This run uses the IHP SG13G2 PDK with a modified .lib file. The gates' delay, capacitance and power values were changed, so the results differ from those of the original IHP SG13G2. The other PDK files (.lef, .gds, wire RC) are unchanged.

File: config.mk
export PLATFORM = ihp-sg13g2
export DESIGN_NAME = bram_read_arbiter
export DESIGN_NICKNAME = d
export VERILOG_FILES = /design/src/rtl/bram_read_arbiter_pkg.sv /design/src/rtl/bram_read_arbiter_rr.sv /design/src/rtl/bram_read_arbiter.sv
export SDC_FILE = /design/constraint.sdc
export NUM_CORES = 1
export LEC_CHECK = 0
export BUFFER_PORTS_ARGS = -buffer_cell sg13g2_buf_2
export CAP_MARGIN = 20
export CORE_UTILIZATION = 55
export CTS_CLUSTER_DIAMETER = 150
export CTS_CLUSTER_SIZE = 5
export DETAILED_ROUTE_END_ITERATION = 12
export GPL_ROUTABILITY_DRIVEN = 1
export LIB_FILES = /design/modified/sg13g2_stdcell_typ_1p20V_25C.lib
export MAX_ROUTING_LAYER = Metal4
export PLACE_DENSITY = 0.95
export SYNTH_ARGS = -nofsm -noshare
export SYNTH_HDL_FRONTEND = slang
export SYNTH_SLANG_ARGS = --single-unit
File: constraint.sdc
create_clock -name clk -period 7.01 [get_ports clk]
set_input_delay 1.0515 -clock clk [delete_from_list [all_inputs] [get_ports clk]]
set_output_delay 1.0515 -clock clk [all_outputs]
set_load 0.02 [all_outputs]
File: src/rtl/bram_read_arbiter_pkg.sv
// rtl/bram_read_arbiter_pkg.sv - shared types and constants for the weight BRAM read arbiter
package bram_read_arbiter_pkg;

    typedef enum logic [1:0] {
        IDLE  = 2'd0,
        ISSUE = 2'd1,
        DRAIN = 2'd2
    } arb_state_t;

    localparam int DEF_ADDR_WIDTH = 15;
    localparam int DEF_W          = 8;
    localparam int DEF_RD_LAT     = 2;

    // Per-layer weight regions inside the shared BRAM
    localparam int LAYER0_BASE    = 0;
    localparam int LAYER1_1_BASE  = 1024;
    localparam int LAYER1_2_BASE  = 2048;
    localparam int LAYER1_3_BASE  = 4096;
    localparam int LAYER2_BASE    = 8192;

endpackage

File: src/rtl/bram_read_arbiter_rr.sv
// rtl/bram_read_arbiter_rr.sv - combinational round-robin winner select starting at ptr
module rr_arbiter #(
    parameter int NUM_REQ = 4,
    parameter int ID_W    = 2
) (
    input  logic [NUM_REQ-1:0] req,
    input  logic [ID_W-1:0]    ptr,
    output logic [NUM_REQ-1:0] win_onehot,
    output logic [ID_W-1:0]    win_idx,
    output logic               any
);

    logic [ID_W-1:0] cand;

    always_comb begin
        win_onehot = '0;
        win_idx    = '0;
        any        = 1'b0;
        cand       = '0;
        for (int i = 0; i < NUM_REQ; i++) begin
            cand = ID_W'((int'(ptr) + i) % NUM_REQ);
            if (!any && req[cand]) begin
                any              = 1'b1;
                win_onehot[cand] = 1'b1;
                win_idx          = cand;
            end
        end
    end

endmodule

File: src/rtl/bram_read_arbiter.sv
// rtl/bram_read_arbiter.sv - round-robin burst reader sharing one weight BRAM among NUM_REQ loaders
module bram_read_arbiter
    import bram_read_arbiter_pkg::*;
#(
    parameter int NUM_REQ    = 4,
    parameter int ID_W       = 2,
    parameter int ADDR_WIDTH = DEF_ADDR_WIDTH,
    parameter int LEN_W      = 16,
    parameter int W          = DEF_W,
    parameter int RD_LAT     = DEF_RD_LAT
) (
    input  logic                        clk,
    input  logic                        rst_n,
    input  logic [NUM_REQ-1:0]          req,
    input  logic [NUM_REQ*ADDR_WIDTH-1:0] req_base,
    input  logic [NUM_REQ*LEN_W-1:0]    req_len,
    output logic [NUM_REQ-1:0]          grant,
    output logic [NUM_REQ-1:0]          done,
    output logic                        busy,
    output logic                        rd_valid,
    output logic [ID_W-1:0]             rd_id,
    output logic [W-1:0]                rd_data,
    output logic                        rd_last,
    output logic                        bram_en,
    output logic                        bram_ren,
    output logic [ADDR_WIDTH-1:0]       bram_addr,
    input  logic [W-1:0]                bram_dout
);

    arb_state_t              state, state_n;
    logic [ID_W-1:0]         rr_ptr, id_q, win_idx;
    logic [NUM_REQ-1:0]      win_oh, grant_n;
    logic                    win_any;
    logic [ADDR_WIDTH-1:0]   win_base, addr_q;
    logic [LEN_W-1:0]        win_len, cnt_q;
    logic                    zl_q, zl_done_q;
    logic [ID_W-1:0]         iss_id;
    logic                    iss_last;
    logic [RD_LAT-1:0]       pv, pl;
    logic [ID_W-1:0]         pid [RD_LAT];
    logic                    issue, last_issue, out_last, drain_exit;

    rr_arbiter #(.NUM_REQ(NUM_REQ), .ID_W(ID_W)) u_rr (
        .req        (req),
        .ptr        (rr_ptr),
        .win_onehot (win_oh),
        .win_idx    (win_idx),
        .any        (win_any)
    );

    assign win_base   = req_base[int'(win_idx)*ADDR_WIDTH +: ADDR_WIDTH];
    assign win_len    = req_len[int'(win_idx)*LEN_W +: LEN_W];
    assign issue      = (state == ISSUE);
    assign last_issue = issue && (cnt_q == LEN_W'(1));
    assign rd_valid   = pv[RD_LAT-1];
    assign rd_id      = pid[RD_LAT-1];
    assign rd_last    = pv[RD_LAT-1] & pl[RD_LAT-1];
    assign rd_data    = bram_dout;
    assign out_last   = rd_valid & rd_last;
    // Zero-length bursts never enter the pipeline, so they finish on their own pulse
    assign drain_exit = (state == DRAIN) && (out_last || zl_done_q);
    assign busy       = (state != IDLE);

    always_comb begin
        state_n = state;
        grant_n = '0;
        case (state)
            IDLE: begin
                if (win_any) begin
                    grant_n = win_oh;
                    state_n = (win_len == '0) ? DRAIN : ISSUE;
                end
            end
            ISSUE:   if (last_issue) state_n = DRAIN;
            DRAIN:   if (drain_exit) state_n = IDLE;
            default: state_n = IDLE;
        endcase
    end

    always_comb begin
        done = '0;
        if (zl_done_q)
            done = NUM_REQ'(1) << id_q;
        else if (out_last)
            done = NUM_REQ'(1) << rd_id;
    end

    always_ff @(posedge clk or negedge rst_n) begin
        if (!rst_n)
            state <= IDLE;
        else
            state <= state_n;
    end

    always_ff @(posedge clk or negedge rst_n) begin
        if (!rst_n) begin
            grant     <= '0;
            rr_ptr    <= '0;
            id_q      <= '0;
            addr_q    <= '0;
            cnt_q     <= '0;
            zl_q      <= 1'b0;
            zl_done_q <= 1'b0;
            bram_en   <= 1'b0;
            bram_ren  <= 1'b0;
            bram_addr <= '0;
            iss_id    <= '0;
            iss_last  <= 1'b0;
            pv        <= '0;
            pl        <= '0;
            for (int i = 0; i < RD_LAT; i++) pid[i] <= '0;
        end else begin
            grant <= grant_n;
            if (state == IDLE && win_any) begin
                rr_ptr <= ID_W'((int'(win_idx) + 1) % NUM_REQ);
                id_q   <= win_idx;
                addr_q <= win_base;
                cnt_q  <= win_len;
                zl_q   <= (win_len == '0);
            end else if (issue) begin
                addr_q <= addr_q + ADDR_WIDTH'(1);
                cnt_q  <= cnt_q - LEN_W'(1);
            end
            zl_done_q <= (state == DRAIN) && zl_q && !zl_done_q;
            bram_ren  <= issue;
            bram_addr <= issue ? addr_q : '0;
            // Enable stays up through drain so in-flight reads complete
            bram_en   <= issue | (bram_en & (state == DRAIN) & ~drain_exit);
            iss_id    <= id_q;
            iss_last  <= last_issue;
            // Issue-stage tag plus RD_LAT stages lines the tag up with bram_dout
            pv[0]  <= bram_ren;
            pl[0]  <= bram_ren & iss_last;
            pid[0] <= iss_id;
            for (int i = 1; i < RD_LAT; i++) begin
                pv[i]  <= pv[i-1];
                pl[i]  <= pl[i-1];
                pid[i] <= pid[i-1];
            end
        end
    end

endmodule

File: ihp-sg13g2_excerpts/config.mk
# From ihp-sg13g2/config.mk (excerpt)
# The design's config.mk overrides what is set with ?=.
export DONT_USE_CELLS += \
sg13g2_lgcp_1 \
sg13g2_sighold \
sg13g2_slgcp_1 \
sg13g2_dfrbp_2
export IO_PLACER_V ?= Metal2
export IO_PLACER_H ?= Metal3
export MIN_ROUTING_LAYER    ?= Metal2
export MAX_ROUTING_LAYER    ?= Metal5
File: ihp-sg13g2_excerpts/tech.lef
# From ihp-sg13g2/lef/sg13g2_tech.lef (excerpt)
LAYER Metal1
  TYPE ROUTING ;
  DIRECTION HORIZONTAL ;
  PITCH 0.42 ;
  WIDTH 0.16 ;
END Metal1
LAYER Metal2
  TYPE ROUTING ;
  DIRECTION VERTICAL ;
  PITCH 0.48 ;
  WIDTH 0.20 ;
END Metal2
LAYER Metal3
  TYPE ROUTING ;
  DIRECTION HORIZONTAL ;
  PITCH 0.42 ;
  WIDTH 0.20 ;
END Metal3
LAYER Metal4
  TYPE ROUTING ;
  DIRECTION VERTICAL ;
  PITCH 0.48 ;
  WIDTH 0.20 ;
END Metal4
LAYER Metal5
  TYPE ROUTING ;
  DIRECTION HORIZONTAL ;
  PITCH 0.42 ;
  WIDTH 0.20 ;
END Metal5
# From ihp-sg13g2/lef/sg13g2_stdcell.lef (excerpt)
SITE CoreSite
  CLASS CORE ;
  SIZE 0.48 BY 3.78 ;
END CoreSite
File: ihp-sg13g2_excerpts/setRC.tcl
# From ihp-sg13g2/setRC.tcl (excerpt)
# kohm/um and pF/um, for estimates until the routed wires are extracted.
set_layer_rc -layer Metal2 -resistance 2.53519E-03 -capacitance 1.69121E-04
set_layer_rc -layer Metal3 -resistance 1.54329E-03 -capacitance 1.82832E-04
set_layer_rc -layer Metal4 -resistance 6.31424E-04 -capacitance 1.66454E-04
set_layer_rc -layer Metal5 -resistance 6.84051E-04 -capacitance 8.57431E-05
set_wire_rc -signal -resistance 2.07259E-03 -capacitance 1.73072E-04
set_wire_rc -clock -resistance 2.48603E-03 -capacitance 1.44812E-04
File: ihp-sg13g2_excerpts/modified/cells.lib
/* modified .lib: these are not the original PDK's values */
/* Excerpt of the modified library that the flow read. It holds, for a selection of cell families,
   the type with the most instances after synthesis of run 1. It also covers part of the worst setup
   path after layout of run 1. Delay tables are given for some arcs of that path, cut to the rows
   and columns near its slews and loads. Where several tables fit an arc's edges, the slowest sets
   its delay; tables that set no delay on this path are left out. The other tables are samples, cut
   to their first index points. Other cells, attributes and tables are omitted. */
/* /design/modified/sg13g2_stdcell_typ_1p20V_25C.lib (modified) */
library (sg13g2_stdcell_typ_1p20V_25C) {
  delay_model : table_lookup;
  capacitive_load_unit (1,pf);
  leakage_power_unit : "1pW";
  time_unit : "1ns";
  voltage_unit : "1V";
  nom_voltage : 1.2;
  power_lut_template (POWER_7x7ds1) {
    variable_1 : input_transition_time;
    variable_2 : total_output_net_capacitance;
  }
  lu_table_template (TIMING_DELAY_7x7ds1) {
    variable_1 : input_net_transition;
    variable_2 : total_output_net_capacitance;
  }
  power_lut_template (passive_POWER_7x1ds1) {
    variable_1 : input_transition_time;
  }
  cell (sg13g2_a21oi_1) {
    area : 9.072;
    cell_leakage_power : 61.8176;
    pin (Y) {
      direction : "output";
      function : "!((A1*A2)+B1)";
      timing () {
        related_pin : "A2";
        timing_sense : negative_unate;
        timing_type : combinational;
        cell_fall (TIMING_DELAY_7x7ds1) {
          index_1 ("0.0186, 0.0966, 0.174");
          index_2 ("0.001, 0.0234");
          values ( \
            "0.0559698, 0.176951", \
            "0.0928323, 0.224746", \
            "0.117064, 0.266141" \
          );
        }
      }
    }
    pin (A1) {
      direction : "input";
      capacitance : 0.00316462;
    }
    pin (A2) {
      direction : "input";
      capacitance : 0.00320196;
    }
    pin (B1) {
      direction : "input";
      capacitance : 0.0030222;
    }
  }
  cell (sg13g2_and2_1) {
    area : 9.072;
    cell_leakage_power : 72.9333;
    pin (X) {
      direction : "output";
      function : "(A*B)";
      timing () {
        related_pin : "A";
        timing_sense : positive_unate;
        timing_type : combinational;
        cell_rise (TIMING_DELAY_7x7ds1) {
          index_1 ("0.0186, 0.0966, 0.174");
          index_2 ("0.001, 0.0234");
          values ( \
            "0.0914905, 0.186413", \
            "0.135912, 0.232178", \
            "0.165063, 0.262469" \
          );
        }
      }
    }
    pin (A) {
      direction : "input";
      capacitance : 0.00200862;
    }
    pin (B) {
      direction : "input";
      capacitance : 0.00200353;
    }
  }
  cell (sg13g2_buf_1) {
    area : 7.2576;
    cell_leakage_power : 57.3648;
    pin (X) {
      direction : "output";
      function : "A";
    }
    pin (A) {
      direction : "input";
      capacitance : 0.00199178;
    }
  }
  cell (sg13g2_buf_2) {
    area : 9.072;
    pin (X) {
      direction : "output";
      function : "A";
      timing () {
        related_pin : "A";
        timing_sense : positive_unate;
        timing_type : combinational;
        cell_rise (TIMING_DELAY_7x7ds1) {
          index_1 ("0.0186, 0.0966");
          index_2 ("0.001, 0.0468, 0.078");
          values ( \
            "0.0801777, 0.180469, 0.243053", \
            "0.133717, 0.235554, 0.298069" \
          );
        }
      }
    }
    pin (A) {
      direction : "input";
      capacitance : 0.00230495;
    }
  }
  cell (sg13g2_dfrbpq_1) {
    area : 48.9888;
    cell_leakage_power : 423.728;
    pin (Q) {
      direction : "output";
      function : "IQ";
      timing () {
        related_pin : "CLK";
        timing_sense : non_unate;
        timing_type : rising_edge;
        cell_rise (TIMING_DELAY_7x7ds1) {
          index_1 ("0.0186, 0.0966");
          index_2 ("0.001, 0.0234");
          values ( \
            "0.212584, 0.301316", \
            "0.263681, 0.353195" \
          );
        }
      }
    }
    pin (CLK) {
      direction : "input";
      capacitance : 0.00221574;
      internal_power () {
        rise_power (passive_POWER_7x1ds1) {
          index_1 ("0.0186, 0.0966");
          values ( \
            "0.00729089, 0.00703593" \
          );
        }
      }
    }
    pin (D) {
      direction : "input";
      capacitance : 0.0011357;
    }
    pin (RESET_B) {
      direction : "input";
      capacitance : 0.00406933;
    }
    ff (IQ,IQN) {
      clear : "RESET_B'";
      clocked_on : "CLK";
      next_state : "D";
    }
  }
  cell (sg13g2_inv_1) {
    area : 5.4432;
    cell_leakage_power : 34.0217;
    pin (Y) {
      direction : "output";
      function : "!(A)";
      timing () {
        related_pin : "A";
        timing_sense : negative_unate;
        timing_type : combinational;
        cell_rise (TIMING_DELAY_7x7ds1) {
          index_1 ("0.0186, 0.0966, 0.174");
          index_2 ("0.001, 0.0234");
          values ( \
            "0.0337261, 0.139231", \
            "0.0653268, 0.208902", \
            "0.0811133, 0.264089" \
          );
        }
      }
    }
    pin (A) {
      direction : "input";
      capacitance : 0.00312552;
    }
  }
  cell (sg13g2_mux4_1) {
    area : 38.1024;
    cell_leakage_power : 227.838;
    pin (X) {
      direction : "output";
      function : "(A0*(!S0*!S1))+(A1*(S0*!S1))+(A2*(!S0*S1))+(A3*(S0*S1))";
      timing () {
        related_pin : "S0";
        timing_sense : negative_unate;
        timing_type : combinational;
        when : "(A2 * !A3 * S1)";
        cell_fall (TIMING_DELAY_7x7ds1) {
          index_1 ("0.174, 0.3294, 0.6408");
          index_2 ("0.001, 0.0234");
          values ( \
            "0.503789, 0.660376", \
            "0.575885, 0.732102", \
            "0.683596, 0.840332" \
          );
        }
      }
      internal_power () {
        related_pin : "S1";
        rise_power (POWER_7x7ds1) {
          index_1 ("0.0186, 0.0966, 0.174");
          index_2 ("0.001, 0.0234, 0.039");
          values ( \
            "0.00416442, 0.00433198, 0.00435757", \
            "0.00432873, 0.00453167, 0.004545", \
            "0.00448102, 0.00463452, 0.00467484" \
          );
        }
      }
    }
    pin (A0) {
      direction : "input";
      capacitance : 0.0026711;
    }
    pin (A1) {
      direction : "input";
      capacitance : 0.00264935;
    }
    pin (A2) {
      direction : "input";
      capacitance : 0.00266981;
    }
    pin (A3) {
      direction : "input";
      capacitance : 0.0027291;
    }
    pin (S0) {
      direction : "input";
      capacitance : 0.00791883;
    }
    pin (S1) {
      direction : "input";
      capacitance : 0.00481733;
    }
  }
  cell (sg13g2_nand2_1) {
    area : 7.2576;
    cell_leakage_power : 40.6228;
    pin (Y) {
      direction : "output";
      function : "!(A*B)";
    }
    pin (A) {
      direction : "input";
      capacitance : 0.00308795;
    }
    pin (B) {
      direction : "input";
      capacitance : 0.00318659;
    }
  }
  cell (sg13g2_nand3_1) {
    area : 9.072;
    pin (Y) {
      direction : "output";
      function : "!(A*B*C)";
      timing () {
        related_pin : "C";
        timing_sense : negative_unate;
        timing_type : combinational;
        cell_fall (TIMING_DELAY_7x7ds1) {
          index_1 ("0.0186, 0.0966");
          index_2 ("0.001, 0.0234");
          values ( \
            "0.110873, 0.373475", \
            "0.160812, 0.4341" \
          );
        }
      }
    }
    pin (A) {
      direction : "input";
      capacitance : 0.00308135;
    }
    pin (B) {
      direction : "input";
      capacitance : 0.00322015;
    }
    pin (C) {
      direction : "input";
      capacitance : 0.00318771;
    }
  }
  cell (sg13g2_nor2_1) {
    area : 7.2576;
    cell_leakage_power : 38.1448;
    pin (Y) {
      direction : "output";
      function : "!(A+B)";
      timing () {
        related_pin : "A";
        timing_sense : negative_unate;
        timing_type : combinational;
        cell_rise (TIMING_DELAY_7x7ds1) {
          index_1 ("0.0186, 0.0966");
          index_2 ("0.001, 0.0234");
          values ( \
            "0.0851542, 0.351022", \
            "0.13319, 0.414201" \
          );
        }
      }
    }
    pin (A) {
      direction : "input";
      capacitance : 0.0026758;
    }
    pin (B) {
      direction : "input";
      capacitance : 0.00256877;
    }
  }
  cell (sg13g2_o21ai_1) {
    area : 9.072;
    cell_leakage_power : 75.984;
    pin (Y) {
      direction : "output";
      function : "!((A1+A2)*B1)";
      timing () {
        related_pin : "A2";
        timing_sense : negative_unate;
        timing_type : combinational;
        cell_rise (TIMING_DELAY_7x7ds1) {
          index_1 ("0.0966, 0.174, 0.3294");
          index_2 ("0.001, 0.0234, 0.039");
          values ( \
            "0.115146, 0.33011, 0.471228", \
            "0.14219, 0.375701, 0.517394", \
            "0.181207, 0.460455, 0.610497" \
          );
        }
      }
      internal_power () {
        related_pin : "B1";
        rise_power (POWER_7x7ds1) {
          index_1 ("0.0186, 0.0966");
          index_2 ("0.001, 0.0234");
          values ( \
            "0.00131187, 0.00170969", \
            "0.00119306, 0.00152686" \
          );
        }
      }
    }
    pin (A1) {
      direction : "input";
      capacitance : 0.00289953;
    }
    pin (A2) {
      direction : "input";
      capacitance : 0.00287292;
    }
    pin (B1) {
      direction : "input";
      capacitance : 0.00276028;
    }
  }
  cell (sg13g2_or2_1) {
    area : 9.072;
    cell_leakage_power : 52.8517;
    pin (X) {
      direction : "output";
      function : "(A+B)";
      timing () {
        related_pin : "A";
        timing_sense : positive_unate;
        timing_type : combinational;
        cell_rise (TIMING_DELAY_7x7ds1) {
          index_1 ("0.0186, 0.0966, 0.174");
          index_2 ("0.001, 0.0234");
          values ( \
            "0.0896231, 0.194522", \
            "0.148713, 0.254445", \
            "0.18682, 0.293934" \
          );
        }
      }
    }
    pin (A) {
      direction : "input";
      capacitance : 0.00199969;
    }
    pin (B) {
      direction : "input";
      capacitance : 0.00186067;
    }
  }
  cell (sg13g2_xnor2_1) {
    area : 14.5152;
    cell_leakage_power : 159.709;
    pin (Y) {
      direction : "output";
      function : "!(A^B)";
      timing () {
        related_pin : "A";
        timing_sense : non_unate;
        timing_type : combinational;
        cell_rise (TIMING_DELAY_7x7ds1) {
          index_1 ("0.0186, 0.0966");
          index_2 ("0.001, 0.0234, 0.039");
          values ( \
            "0.0766985, 0.262845, 0.389649", \
            "0.115532, 0.308202, 0.435519" \
          );
        }
      }
    }
    pin (A) {
      direction : "input";
      capacitance : 0.00601532;
    }
    pin (B) {
      direction : "input";
      capacitance : 0.00544449;
    }
  }
}
# results with the modified .lib
# After elaboration in Yosys (flattened, before gate mapping)
# Index checks and enable logic that the tools add are counted.
word_totals:
  ff_bits: 71
  in_bits: 138
  out_inout_bits: 38
  word_cells: 116
op_classes:
  add_sub_neg: 6
  mul: 1
  magnitude_cmp: 8
  eq_ne: 6
  n_shift: 4
  mux: 42
  n_bitwise: 10
  n_reduce_logical: 22
ops:
  columns: ["operator", "n"]
  rows:
  - ["$shiftx A64 B7 Y16", 1]
  - ["$shiftx A60 B7 Y15", 1]
  - ["$mux W15", 3]
  - ["$mux W16", 2]
  - ["$mux W4", 8]
  - ["$eq A16 B1 Y1 const B", 1]
  - ["$logic_not A16 Y1", 1]
  - ["$mux W2", 8]
  - ["$sub A16 B1 Y16 const B", 1]
  - ["$add A15 B1 Y15 const B", 1]
  - ["$logic_and A1 B1 Y1", 12]
  - ["$lt A2 B3 Y1 const B", 4]
  - ["$mux W1", 12]
  - ["$or A4 B4 Y4", 3]
  - ["$bmux W1 S2", 4]
  - ["$demux W1 S2", 4]
  - ["$ge A2 B1 Y1 const B", 4]
  - ["$shl A1 B2 Y4 const A", 2]
  - ["$mul A2 B4 Y6 const B", 1]
  - ["$pmux W2 S3", 1]
  - ["$and A1 B1 Y1", 5]
  - ["$add A2 B1 Y2 const B", 2]
  - ["$add A2 B2 Y2 const B", 2]
  - ["$logic_not A1 Y1", 4]
  - ["10 further kinds", 12]

# Depth between registers and ports, before layout
# Gate-level depths: netlist of run 1.
depth:
  ltp_word: 17
  depth_mapped: 10
  ltp_nobuf: 7

# Modules after synthesis
# A second synthesis of run 1 with hierarchy kept.
unflattened:
  cells_unflattened: 383
  area_unflattened_um2: 7375.4
by_module_without_submodules:
  columns: ["mod", "n_inst", "cells_each", "area_per_inst_um2", "seq_area_each_um2"]
  rows:
  - ["bram_read_arbiter", 1, 352, 7039.7, 3478.2]
  - ["rr_arbiter", 1, 31, 335.7, 0.0]

# Least setup slack after synthesis of run 1
# Ideal clock, no wire load.
synth_path:
  path_type: "input port to flip-flop"
  startpoint: "in req[1]"
  endpoint: "reg state[1]"
  setup_ns: 0.207
  arrival_ns: 3.254
  required_ns: 6.803
  slack_ns: 3.549
  stages: 10
  n_path_buf: 3
  path_cell_list: "buf_8 > nand2b_1 > nand3_1 > a22oi_1 > buf_4 > buf_16 > mux4_1 > nor4_2 > nand4_1 > a221oi_1"
synth_between:
  elab_chain_cells: 17
  elab_cells_between_ends: 29
  classes_between: "eq/ne (1); shift (1); mux (19); reduce/logical (8)"
synth_rtl:
  columns: ["element", "line", "rtl"]
  rows:
  - ["start, declared", "bram_read_arbiter.sv:14", "input logic [NUM_REQ-1:0] req,"]
  - ["$bmux W1 S2", "bram_read_arbiter_rr.sv:22", "if (!any && req[cand]) begin"]
  - ["$mux W1 (not written as such)", "bram_read_arbiter_rr.sv:22", null]
  - ["$mux W1", "bram_read_arbiter_rr.sv:22", null]
  - ["$logic_not A1 Y1", "bram_read_arbiter_rr.sv:22", null]
  - ["$logic_and A1 B1 Y1", "bram_read_arbiter_rr.sv:22", null]
  - ["$mux W1", "bram_read_arbiter_rr.sv:22", null]
  - ["$logic_not A1 Y1", "bram_read_arbiter_rr.sv:22", null]
  - ["$logic_and A1 B1 Y1", "bram_read_arbiter_rr.sv:22", null]
  - ["$mux W1", "bram_read_arbiter_rr.sv:22", null]
  - ["$logic_not A1 Y1", "bram_read_arbiter_rr.sv:22", null]
  - ["$logic_and A1 B1 Y1", "bram_read_arbiter_rr.sv:22", null]
  - ["$mux W2", "bram_read_arbiter_rr.sv:22", null]
  - ["$shiftx A64 B7 Y16", "bram_read_arbiter.sv:52", "assign win_len = req_len[int'(win_idx)*LEN_W +: LEN_W];"]
  - ["$logic_not A16 Y1", "bram_read_arbiter.sv:71", "state_n = (win_len == '0) ? DRAIN : ISSUE;"]
  - ["$mux W2", "bram_read_arbiter.sv:71", null]
  - ["$mux W2", "bram_read_arbiter.sv:69", "if (win_any) begin"]
  - ["$pmux W2 S3", "bram_read_arbiter.sv:67", "case (state)"]
  - ["end signal, assigned", "bram_read_arbiter.sv:92", "state <= state_n;"]
  - ["end, declared", "bram_read_arbiter.sv:30", "arb_state_t state, state_n;"]
# Several ways; a longest one is shown, not always the timed one. The select of a mux whose other input is x is not followed.
# A chain may end at the register's enable or synchronous reset.

# Worst setup path in the final report of run 1
layout_path:
  startpoint: "in req[3]"
  endpoint: "reg addr_q[2]"
layout_between:
  elab_chain_cells: 15
  elab_cells_between_ends: 27
  classes_between: "mul (1); shift (1); mux (17); reduce/logical (8)"
layout_rtl:
  columns: ["element", "line", "rtl"]
  rows:
  - ["$bmux W1 S2", "bram_read_arbiter_rr.sv:22", null]
  - ["$mux W1 (not written as such)", "bram_read_arbiter_rr.sv:22", null]
  - ["$mux W1", "bram_read_arbiter_rr.sv:22", null]
  - ["$logic_not A1 Y1", "bram_read_arbiter_rr.sv:22", null]
  - ["$logic_and A1 B1 Y1", "bram_read_arbiter_rr.sv:22", null]
  - ["$mux W1", "bram_read_arbiter_rr.sv:22", null]
  - ["$logic_not A1 Y1", "bram_read_arbiter_rr.sv:22", null]
  - ["$logic_and A1 B1 Y1", "bram_read_arbiter_rr.sv:22", null]
  - ["$mux W1", "bram_read_arbiter_rr.sv:22", null]
  - ["$logic_not A1 Y1", "bram_read_arbiter_rr.sv:22", null]
  - ["$logic_and A1 B1 Y1", "bram_read_arbiter_rr.sv:22", null]
  - ["$mux W2", "bram_read_arbiter_rr.sv:22", null]
  - ["$mul A2 B4 Y6", "bram_read_arbiter.sv:51", "assign win_base = req_base[int'(win_idx)*ADDR_WIDTH +: ADDR_WIDTH];"]
  - ["$shiftx A60 B7 Y15", "bram_read_arbiter.sv:51", null]
  - ["$mux W15", "bram_read_arbiter.sv:114", "if (state == IDLE && win_any) begin"]
  - ["end signal, assigned", "bram_read_arbiter.sv:117", "addr_q <= win_base;"]
  - ["end signal, assigned", "bram_read_arbiter.sv:121", "addr_q <= addr_q + ADDR_WIDTH'(1);"]
  - ["end, declared", "bram_read_arbiter.sv:34", "logic [ADDR_WIDTH-1:0] win_base, addr_q;"]
# Several ways; a longest one is shown, not always the timed one. The select of a mux whose other input is x is not followed.

# Cells and area after synthesis of run 1, for the excerpt's cell types
synth_cells_by_type:
  columns: ["cell", "n", "area_um2"]
  rows:
  - ["dfrbpq_1", 71, 3478.2]
  - ["o21ai_1", 42, 381.0]
  - ["nand2_1", 37, 268.5]
  - ["buf_1", 28, 203.2]
  - ["mux4_1", 26, 990.7]
  - ["nor2_1", 22, 159.7]
  - ["and2_1", 20, 181.4]
  - ["nand3_1", 18, 163.3]
  - ["inv_1", 15, 81.6]
  - ["xnor2_1", 11, 159.7]
  - ["a21oi_1", 11, 99.8]
  - ["buf_2", 6, 54.4]
  - ["or2_1", 2, 18.1]
  - ["other types (23)", 91, 1266.1]
  - ["all cells", 400, 7505.8]

# Cell delays on the worst setup path of the routed design of run 1
# With extracted wires. A load is pins plus wire; the timer also models wire resistance, so a delay can differ from the table's value at that load.
layout_path_start:
  path_type: "input port to flip-flop"
  port_arrival_ns: 1.0515
layout_path_arcs:
  columns: ["cell", "arc", "edges", "wire_delay_in_ns", "input_transition_ns", "output_load_pF", "cell_delay_ns", "out_arrival_ns"]
  rows:
  - ["buf_2", "A to X", "rise to rise", 0.0000, 0.0001, 0.0177, 0.1038, 1.1554]
  - ["nand2b_1", "A_N to Y", "rise to rise", 0.0001, 0.0649, 0.0041, 0.1571, 1.3126]
  - ["nand3_1", "C to Y", "rise to fall", 0.0000, 0.0812, 0.0055, 0.2059, 1.5185]
  - ["a22oi_1", "B1 to Y", "fall to rise", 0.0000, 0.1840, 0.0576, 0.5926, 2.1112]
  - ["buf_1", "A to X", "rise to rise", 0.0006, 0.6449, 0.0588, 0.4962, 2.6079]
  - ["buf_1", "A to X", "rise to rise", 0.0001, 0.3501, 0.0614, 0.4441, 3.0522]
  - ["buf_1", "A to X", "rise to rise", 0.0011, 0.3642, 0.0859, 0.5450, 3.5983]
  - ["mux4_1", "S0 to X", "rise to fall", 0.0004, 0.5043, 0.0092, 0.6936, 4.2923]
  - ["o21ai_1", "A2 to Y", "fall to rise", 0.0001, 0.1265, 0.0064, 0.1791, 4.4715]
  - ["a21oi_1", "A2 to Y", "rise to fall", 0.0001, 0.1436, 0.0024, 0.1166, 4.5882]
layout_capture:
  arrival_ns: 4.5882
  required_ns: 7.3078
  slack_ns: 2.7196

# results with the modified .lib
==> results of run 1 <==
how the worst max path moves through the flow:
stage,startpoint,to,slack (ns),cells past startpoint
2_1_floorplan,req[1],state[1],3.55,10
3_5_place_dp,req[0],state[1],2.27,11
3_3_place_gp,req[1],state[1],2.50,9
6_report,req[3],addr_q[2],2.72,10
4_1_cts,req[3],state[1],2.77,9
5_1_grt,req[0],state[1],2.42,11
sequential cells by signal, summed over array words and instances (netlist names):
| signal | cells |
|---|---|
| iss_id | 2 |
| pl | 2 |
| bram_ren | 1 |
| cnt_q | 16 |
| rr_ptr | 2 |
| iss_last | 1 |
| id_q | 2 |
| addr_q | 15 |
| bram_addr | 15 |
| state | 2 |
| zl_q | 1 |
| rd_id | 2 |
| pid | 2 |
| bram_en | 1 |
| pv | 2 |
| grant | 4 |
| zl_done_q | 1 |
placed cells by master (no fill, tap or decap), types with 15 or more instances in the layout:
master      n
buf_2     168
dfrbpq_1   71
o21ai_1    42
nand2_1    37
buf_1      32
mux4_1     26
nor2_1     22
and2_1     20
nand3_1    18
buf_8      16
inv_1      15
per-stage QoR:
| step | instances | cell area (µm²) | power [µW] | util [%] |
|---|---|---|---|---|
| finish | 575 | 9200 | 1390 | 69.9 |
| global route | 575 | 9200 | 1480 | 69.9 |
| CTS | 575 | 9200 | 1390 | 69.9 |
| detailed placement | 549 | 8730 | 1120 | 66.3 |
| global placement | 549 | 8730 | 1090 | 66.3 |
| floorplan | 400 | 7510 | 973 | - |
layer usage:
metal   part of all wire [%]  track usage (%)  vias up  wire length [µm]
Metal3                    43             15.7      141              7550
Metal1                     -                -     1833                 -
Metal5                     0                -        -                 0
Metal4                   4.5            0.491        0               791
Metal2                    53             26.8     1716              9280
worst register-to-register path, stage by stage (launching register included):
cell and delay (ns):
dfrbpq_1 0.30, nand2b_2 0.25, nand2b_1 0.14, a22oi_1 0.46, buf_1 0.41, buf_1 0.36, buf_1 0.41, mux4_1 0.45
nor4_2 0.32, nand4_1 0.46, a221oi_1 0.25
cell families after synthesis:
kind of cell	count (synthesis)	synth area share, %
flip-flops	71	46.3
AND/OR/NAND/NOR	145	17.9
multiplexers	37	15.9
XOR/XNOR	17	3.29
AO/OA/AOI/OAI	72	9.47
buffers and inverters	58	7.18
report_power, final:
group	total, µW	internal (µW)	switching, µW
sequential	595	520	75.0
clock	263	168	94.4
combinational	530	224	307
total	1390	912	476
cell type report:
cell class / instances / share of cell area (%)
multi-input combinational: 271 / 37.9
sequential: 71 / 37.8
timing repair buffer: 191 / 18.2
clock buffer: 26 / 5.14
inverter: 16 / 0.966
==> flow_metrics.env, run 1 <==
export IMPL_arrival_ns=4.59
export IMPL_hp_start="pl[0]"
export IMPL_post_route_period_util_pct=61.2
export IMPL_irDropWorstVdd_mv=2.55
export IMPL_cts_root_buf="buf_4"
export IMPL_diodes=0
export IMPL_path_buf_inv=4
export IMPL_violations="max-fanout violations"
export IMPL_path_cells="buf_2 > nand2b_1 > nand3_1 > a22oi_1 > buf_1 > buf_1 > buf_1 > mux4_1 > o21ai_1 > a21oi_1"
export IMPL_initial_utilization_pct=57.0
export IMPL_setup_tns_ns=0
export IMPL_reg2reg_slack_ns=2.98
export IMPL_synthTopCellsByCount="dfrbpq_1 (71), o21ai_1 (42), nand2_1 (37)"
export IMPL_r2r_end="state[1]"
export IMPL_yosysUniqueCellTypes=36
export IMPL_syn_num_nets=538
export IMPL_leakage_uw=0.170
export IMPL_cp_end_kind="flip-flop"
export IMPL_vias_per_cell=6.42
export IMPL_clk_latency_ns=0.47
export IMPL_antenna_found_initial=0
export IMPL_ctsResizeCount=0
export IMPL_rows=30
export IMPL_areaGrowthSynthToFinish_pct=22.6
export IMPL_postCtsSetupRepairBufs=0
export IMPL_drc_errors=0
export IMPL_cp_start_kind="input port"
export IMPL_final_hold_violation_count=0
export IMPL_die_h_um=152
export IMPL_cts_hold_fix_buffers=0
export IMPL_grt_pass1_wl_um=27100
export IMPL_drt_iter0_drc=261
export IMPL_synth_seq_cells=71
export IMPL_rsz0062_at_grt="no"
export IMPL_yosys_warnings=1
export IMPL_wirelength_um=17600
export IMPL_max_freq_ghz=0.233
export IMPL_finClkSkew_ns=0.00390
export IMPL_setup_slack_ns=2.72
export IMPL_cpMostUsedCell="buf_1"
export IMPL_syn_area_per_cell_um2=18.8
export IMPL_numPortBuffers=159
export IMPL_drive_gt1_share_pct=34.3
export IMPL_netlist_area_leader_share_pct=46.3
export IMPL_yosysMostFrequentCell="dfrbpq_1"
export IMPL_drv_fanout=1
export IMPL_crit_fanout=8
export IMPL_drv_slew=0
export IMPL_critical_path_class="in -> reg"
export IMPL_reg2reg_from="rr_ptr[0]"
export IMPL_whs_path_depth=0
export IMPL_tightest_slew_ns=0.692
export IMPL_fin_nets=706
export IMPL_reg2reg_depth=10
export IMPL_grt_util_all_layers_pct=14.5
export IMPL_finalCriticalPeriod_ns=4.29
export IMPL_place_hpwl_um=14700
export IMPL_whs_ns=0.273
export IMPL_seq_area_um2=3480
export IMPL_relSlewSlack_pct=72.4
export IMPL_dieArea_um2=23000
export IMPL_yosysTopAreaCell="dfrbpq_1"
export IMPL_synth_ff_type="dfrbpq_1"
export IMPL_multiInputGateArea_um2=3490
export IMPL_synth_area_um2=7510
export IMPL_powerDensity_nw_per_um2=151
export IMPL_critPathMaxStageDelay_ns=0.69
export IMPL_die_w_um=152
export IMPL_syn_inst=400
export IMPL_cts_sinks=71
export IMPL_crit_path_top_delay_cell="mux4_1"
export IMPL_antenna_left=0
export IMPL_core_area_um2=13200
export IMPL_nFillCells=601
export IMPL_grt_pass1_vias=3803
export IMPL_crit_family="buffers and inverters"
export IMPL_route_vias_total=3690
export IMPL_overflow=0
export IMPL_clk_pin_slew_worst_paths_ns=0.05
export IMPL_dr_pass1_iters=4
export IMPL_setup_violations_final=0
export IMPL_grt_start_max_net_pins=17
export IMPL_yosysSeqAreaShare_pct=46.3
export IMPL_gp_congestion=0.790
export IMPL_maxCapViolCount=0
export IMPL_critPathRequiredTime_ns=7.31
export IMPL_io_pins=176
export IMPL_yosys_top_cells_area="dfrbpq_1 (46%), mux4_1 (13%), o21ai_1 (5.1%), nand2_1 (3.6%), buf_1 (2.7%)"
export IMPL_hp_class="reg -> reg"
export IMPL_htreeDepth=4
export IMPL_cts_tree="done"
export IMPL_cts_buffer_depth=2
export IMPL_post_drt_wl_per_cell_um=30.7
export IMPL_n_tap_cell=0
export IMPL_cts_inserted_buffers=17
export IMPL_dp_slack_ns=2.27
export IMPL_status="finished with violations"
export IMPL_hold_end="pl[1]"
No activity file was read; power rests on OpenSTA's default activity.
==> inputs of run 2 (changes only) <==
--- a/config.mk
+++ b/config.mk
@@ -5,16 +5,17 @@
 export SDC_FILE = /design/constraint.sdc
 export NUM_CORES = 1
 export LEC_CHECK = 0
+export ABC_AREA = 1
 export BUFFER_PORTS_ARGS = -buffer_cell sg13g2_buf_2
 export CAP_MARGIN = 20
-export CORE_UTILIZATION = 55
+export CORE_UTILIZATION = 52
 export CTS_CLUSTER_DIAMETER = 150
 export CTS_CLUSTER_SIZE = 5
 export DETAILED_ROUTE_END_ITERATION = 12
 export GPL_ROUTABILITY_DRIVEN = 1
 export LIB_FILES = /design/modified/sg13g2_stdcell_typ_1p20V_25C.lib
 export MAX_ROUTING_LAYER = Metal4
-export PLACE_DENSITY = 0.95
+export PLACE_DENSITY = 0.91
 export SYNTH_ARGS = -nofsm -noshare
 export SYNTH_HDL_FRONTEND = slang
 export SYNTH_SLANG_ARGS = --single-unit
==> constraint.sdc (replaced) <==
create_clock -name clk -period 4.3 [get_ports clk]
set_input_delay 0.645 -clock clk [delete_from_list [all_inputs] [get_ports clk]]
set_output_delay 0.645 -clock clk [all_outputs]
set_load 0.02 [all_outputs]
# results with the modified .lib
==> flow_metrics.env, run 2 <==
export IMPL_syn_num_nets=762
export IMPL_dr_pass1_iters=4
export IMPL_clk_latency_ns=0.48
export IMPL_synthTopCellsByCount="o21ai_1 (101), inv_1 (84), dfrbpq_1 (71)"
export IMPL_clk_pin_slew_worst_paths_ns=0.05
export IMPL_grt_start_max_net_pins=17
export IMPL_tightest_slew_ns=0.796
export IMPL_overflow=0
export IMPL_synth_area_um2=8310
export IMPL_drv_fanout=1
export IMPL_reg2reg_depth=16
export IMPL_finalCriticalPeriod_ns=3.93
export IMPL_irDropWorstVdd_mv=2.88
export IMPL_numPortBuffers=159
export IMPL_yosysMostFrequentCell="o21ai_1"
export IMPL_critical_path_class="reg -> reg"
export IMPL_cpMostUsedCell="buf_1"
export IMPL_setup_tns_ns=0
export IMPL_grt_pass1_vias=4975
export IMPL_path_cells="buf_1 > xnor2_1 > inv_1 > o21ai_1 > o21ai_1 > nor2_1 > nand2b_1 > nand2_1 > buf_1 > buf_1 > nor2_2 > inv_1 > a21oi_1 > a21oi_1 > nor2_1 > a221oi_1"
export IMPL_largest_reg_flops=16
export IMPL_post_drt_wl_per_cell_um=25.3
export IMPL_fin_util_pct=65.1
export IMPL_syn_inst=624
export IMPL_diodes=0
export IMPL_drt_iter0_drc=523
export IMPL_maxCapViolCount=0
export IMPL_synth_seq_cells=71
export IMPL_crit_fanout=8
export IMPL_synth_ff_type="dfrbpq_1"
export IMPL_cts_sinks=71
export IMPL_hp_start="pv[0]"
export IMPL_top_regs="cnt_q: 16 flops, addr_q: 15 flops, bram_addr: 15 flops"
export IMPL_wirelength_um=20900
export IMPL_final_hold_violation_count=0
export IMPL_setup_violations_final=0
export IMPL_gp_congestion=0.808
export IMPL_grt_pass1_wl_um=32400
export IMPL_cp_depth=16
export IMPL_relSlewSlack_pct=68.3
export IMPL_route_vias_total=5076
export IMPL_die_h_um=161
export IMPL_crit_path_start="rr_ptr[0]"
export IMPL_crit_family="simple AND/OR/NAND/NOR gates"
export IMPL_whs_ns=0.270
export IMPL_cts_buffer_depth=2
export IMPL_reg2reg_from="rr_ptr[0]"
export IMPL_fin_nets=957
export IMPL_yosys_top_cells_area="dfrbpq_1 (42%), o21ai_1 (11%), a21oi_1 (7.4%), inv_1 (5.5%), nor2_1 (4.7%)"
export IMPL_rows=33
export IMPL_drv_slew=0
export IMPL_hp_class="reg -> reg"
export IMPL_powerDensity_nw_per_um2=110
export IMPL_mostFrequentLayoutCells="buf_2 (169), o21ai_1 (101), inv_1 (84)"
export IMPL_cts_root_buf="buf_4"
export IMPL_yosys_warnings=1
export IMPL_leakage_uw=0.215
export IMPL_core_area_um2=15700
export IMPL_antenna_found_initial=0
export IMPL_violations="max-fanout violations"
export IMPL_grt_util_all_layers_pct=15.0
export IMPL_cp_start_kind="flip-flop"
export IMPL_cp_end_kind="flip-flop"
export IMPL_initial_utilization_pct=52.9
export IMPL_status="finished with violations"
export IMPL_finClkSkew_ns=0.00722
export IMPL_max_freq_ghz=0.254
export IMPL_place_hpwl_um=17300
export IMPL_r2r_end="addr_q[8]"
export IMPL_critPathMaxStageDelay_ns=0.33
export IMPL_cts_inserted_buffers=17
export IMPL_yosysTopAreaCell="dfrbpq_1"
export IMPL_areaGrowthSynthToFinish_pct=23.0
export IMPL_die_w_um=161
export IMPL_cts_tree="done"
export IMPL_vias_per_cell=6.15
export IMPL_n_tap_cell=0
export IMPL_yosysUniqueCellTypes=34
export IMPL_final_common_cell="buf_2"
export IMPL_arrival_ns=4.20
export IMPL_drc_errors=0
export IMPL_critPathRequiredTime_ns=4.57
export IMPL_io_pins=176
export IMPL_crit_path_top_delay_cell="dfrbpq_1"
export IMPL_path_buf_inv=5
export IMPL_timing_critical_path_to="addr_q[8]"
export IMPL_drive_gt1_share_pct=24.8
export IMPL_htreeDepth=4
export IMPL_post_route_period_util_pct=91.4
export IMPL_reg2reg_slack_ns=0.37
export IMPL_total_power_uw=1120
export IMPL_nFillCells=797
export IMPL_dieArea_um2=26000
export IMPL_antenna_left=0
export IMPL_largest_register="cnt_q"
export IMPL_netlist_area_leader_share_pct=41.9
export IMPL_yosysSeqAreaShare_pct=41.9
export IMPL_syn_area_per_cell_um2=13.3
-- run 2: cell count changes after synthesis, sizes merged, moves of 7 or more --
cell   before  now
inv        16   91
o21ai      42  101
a21oi      11   69
nor2       23   59
mux4       26    0
nor2b       5   23
nand2      38   50
a22oi      10   20
mux2       11    4
-- run 2: cells by family (layout without fill, tap and decap cells) --
group	count (synthesis)	count (layout)	synth area share [%]
AND/OR/NAND/NOR	202	202	20.7
AO/OA/AOI/OAI	201	201	23.1
buffers and inverters	137	339	11.9
flip-flops	71	71	41.9
XOR/XNOR	9	9	1.57
multiplexers	4	4	0.874
-- run 2: cell type report --
class | instances | area [µm²] | share of cell area, %
multi-input cells | 416 | 3840 | 37.6
clock buffers | 26 | 474 | 4.64
inverters | 91 | 515 | 5.05
flip-flops and latches | 71 | 3480 | 34.1
repair buffers | 222 | 1900 | 18.6
-- run 2: how the worst min path moves through the flow --
stage | endpoint | slack, ns | depth (start not counted)
6_report | pv[1] | 0.27 | 0
5_1_grt | pid[2] | 0.28 | 0
4_1_cts | pid[2] | 0.27 | 0
3_5_place_dp | pid[2] | 0.25 | 0
3_3_place_gp | pl[1] | 0.25 | 0
2_1_floorplan | pid[2] | 0.25 | 0
-- run 2: power by group --
group	internal [µW]	switching (µW)
logic	51.0	72.8
registers	563	0
clock network	275	159
total	889	232
-- run 2: per-layer routing --
metal   global-route usage (%)  share of wire (%)  vias up  routed length [µm]
Metal1                       -                  -     2512                   -
Metal2                    27.6                 51     2314               10600
Metal3                    16.4                 43      250                9000
Metal4                   0.627                6.3        0                1320
Metal5                       -                  0        -                   0
-- run 2: what timing repair did --
item                                   4_1_cts  5_1_grt
setup endpoints to repair                    0        4
gates resized for setup                      0        1
hold buffers                                 0        0
endpoints found under the hold margin        0        0
setup buffers                                0        2
-- run 2: through the flow --
step | cell area (µm²) | worst slack, ns | std cells
floorplan | 8310 | 1.20 | 624
global placement | 9720 | 0.565 | 798
detailed placement | 9720 | 0.255 | 798
CTS | 10200 | 0.379 | 824
global route | 10200 | -0.0434 | 826
finish | 10200 | 0.369 | 826
==> inputs of run 3 (changes only) <==
--- a/config.mk
+++ b/config.mk
@@ -8,14 +8,14 @@
 export ABC_AREA = 1
 export BUFFER_PORTS_ARGS = -buffer_cell sg13g2_buf_2
 export CAP_MARGIN = 20
-export CORE_UTILIZATION = 52
+export CORE_UTILIZATION = 41
 export CTS_CLUSTER_DIAMETER = 150
 export CTS_CLUSTER_SIZE = 5
 export DETAILED_ROUTE_END_ITERATION = 12
 export GPL_ROUTABILITY_DRIVEN = 1
 export LIB_FILES = /design/modified/sg13g2_stdcell_typ_1p20V_25C.lib
 export MAX_ROUTING_LAYER = Metal4
-export PLACE_DENSITY = 0.91
+export PLACE_DENSITY = 0.76
 export SYNTH_ARGS = -nofsm -noshare
 export SYNTH_HDL_FRONTEND = slang
 export SYNTH_SLANG_ARGS = --single-unit
# results with the modified .lib
==> flow_metrics.env, run 3 (synthesis gave the netlist of run 2 again) <==
export IMPL_status="finished with violations"
export IMPL_violations="max-fanout violations"
export IMPL_htreeDepth=4
export IMPL_route_vias_total=4838
export IMPL_finalCriticalPeriod_ns=3.77
export IMPL_hold_end="pv[1]"
export IMPL_hp_start="pv[0]"
export IMPL_mostFrequentLayoutCells="buf_2 (169), o21ai_1 (101), inv_1 (84)"
export IMPL_relSlewSlack_pct=71.9
export IMPL_cts_root_buf="buf_8"
export IMPL_numPortBuffers=159
export IMPL_setup_violations_final=0
export IMPL_vias_per_cell=5.85
export IMPL_areaGrowthSynthToFinish_pct=27.3
export IMPL_rows=37
export IMPL_crit_family="simple AND/OR/NAND/NOR gates"
export IMPL_nFillCells=1166
export IMPL_setup_tns_ns=0
export IMPL_p_sw_uw=272
export IMPL_grt_start_max_net_pins=17
export IMPL_dieArea_um2=31400
export IMPL_hp_class="reg -> reg"
export IMPL_final_common_cell="buf_2"
export IMPL_cts_buffer_depth=2
export IMPL_drive_gt1_share_pct=24.7
export IMPL_intPower_uw=1130
export IMPL_drv_slew=0
export IMPL_ctsResizeCount=0
export IMPL_antenna_left=0
export IMPL_max_freq_ghz=0.265
export IMPL_antenna_found_initial=0
export IMPL_n_tap_cell=0
export IMPL_tightest_slew_ns=0.704
export IMPL_arrival_ns=4.00
export IMPL_gp_congestion=0.774
export IMPL_place_area_um2=9710
export IMPL_clk_pin_slew_worst_paths_ns=0.04
export IMPL_cp_end_kind="flip-flop"
export IMPL_wirelength_um=20600
export IMPL_post_drt_wl_per_cell_um=24.9
export IMPL_grt_pass1_wl_um=32000
export IMPL_cts_sinks=71
export IMPL_diodes=0
export IMPL_path_buf_inv=4
export IMPL_powerDensity_nw_per_um2=132
export IMPL_drt_iter0_drc=301
export IMPL_cp_start_kind="flip-flop"
export IMPL_leakage_uw=0.329
export IMPL_path_cells="inv_2 > nand2_1 > a21oi_1 > nor2_1 > nand2_1 > a21oi_1 > inv_1 > o21ai_1 > buf_1 > buf_1 > o21ai_1 > o21ai_1 > o21ai_1 > nor2_1 > and2_1 > nand2_1 > a21oi_1"
export IMPL_largest_reg_flops=16
export IMPL_fin_nets=958
export IMPL_power_share_combinational_pct=8.7
export IMPL_clk_latency_ns=0.41
export IMPL_die_h_um=177
export IMPL_critPathRequiredTime_ns=4.52
export IMPL_rsz0062_at_grt="no"
export IMPL_design_area_um2=10600
export IMPL_top_regs="cnt_q: 16 flops, addr_q: 15 flops, bram_addr: 15 flops"
export IMPL_crit_fanout=8
export IMPL_crit_path_top_delay_cell="dfrbpq_1"
export IMPL_reg2reg_from="rr_ptr[0]"
export IMPL_largest_register="cnt_q"
export IMPL_maxCapViolCount=0
export IMPL_place_hpwl_um=16700
export IMPL_core_area_um2=19800
export IMPL_reg2reg_depth=17
export IMPL_initial_utilization_pct=41.9
export IMPL_reg2reg_slack_ns=0.53
export IMPL_drv_fanout=1
export IMPL_whs_path_depth=0
export IMPL_r2r_end="state[1]"
export IMPL_post_route_period_util_pct=87.8
export IMPL_cts_inserted_buffers=17
export IMPL_final_hold_violation_count=0
export IMPL_finClkSkew_ns=0.00721
export IMPL_grt_util_all_layers_pct=12.3
export IMPL_netSwitchingFraction_pct=19.4
export IMPL_io_pins=176
export IMPL_pwr_share_clk_pct=50.9
export IMPL_cpMostUsedCell="o21ai_1"
export IMPL_p_seq_share_pct=40.4
export IMPL_cts_tree="done"
export IMPL_critPathMaxStageDelay_ns=0.38
export IMPL_grt_pass1_vias=5048
export IMPL_critical_path_class="reg -> reg"
export IMPL_drc_errors=0
export IMPL_overflow=0
export IMPL_irDropWorstVdd_mv=4.06
export IMPL_dr_pass1_iters=5
export IMPL_die_w_um=177
==> run 3: repair_timing <==
action / 4_1_cts / 5_1_grt
setup endpoints to repair: 0 / 5
hold buffers: 0 / 0
setup buffers: 0 / 4
==> run 3: cell type report <==
class | instances | area [µm²] | share of cell area (%)
clock buffer | 26 | 831 | 7.86
inverter | 91 | 515 | 4.87
multi-input combinational | 416 | 3840 | 36.3
sequential | 71 | 3480 | 32.9
timing repair buffer | 223 | 1910 | 18.1
==> run 3: layer usage <==
| metal | GRT usage, % | routed length [µm] | up-vias |
|---|---|---|---|
| Metal3 | 15.2 | 9790 | 115 |
| Metal1 | - | - | 2518 |
| Metal4 | 0.115 | 687 | 0 |
| Metal5 | - | 0 | - |
| Metal2 | 20.7 | 10100 | 2205 |
==> run 3: worst max path at each step <==
stage | from | endpoint | slack (ns) | cells after the start
after global routing | rr_ptr[0] | state[1] | 0.09 | 17
final | rr_ptr[0] | state[1] | 0.53 | 17
after CTS | rr_ptr[0] | addr_q[8] | 0.44 | 13
after detailed placement | req[3] | addr_q[8] | 0.26 | 14
after global placement | req[2] | addr_q[8] | 0.40 | 13
after floorplan | req[2] | state[0] | 1.20 | 14
==> run 3: power groups by stage <==
| stage | combinational [µW] | sequential (µW) | clock (µW) |
|---|---|---|---|
| final | 122 | 564 | 711 |
| after global placement | 119 | 571 | 0 |
| after detailed placement | 120 | 571 | 0 |
| after floorplan | 66.4 | 572 | 0 |
| after CTS | 121 | 564 | 720 |
| after global routing | 138 | 564 | 748 |
==> run 3: metrics by stage <==
stage                     std cells  setup WS [ns]  utilization (%)  hold slack [ns]  power (µW)
after detailed placement        797          0.258             49.0            0.252         691
after CTS                       823          0.437             53.2            0.267        1400
after floorplan                 624           1.20                -            0.251         638
after global placement          797          0.399             49.0            0.251         690
after global routing            827         0.0880             53.4            0.271        1450
final                           827          0.526             53.4            0.266        1400
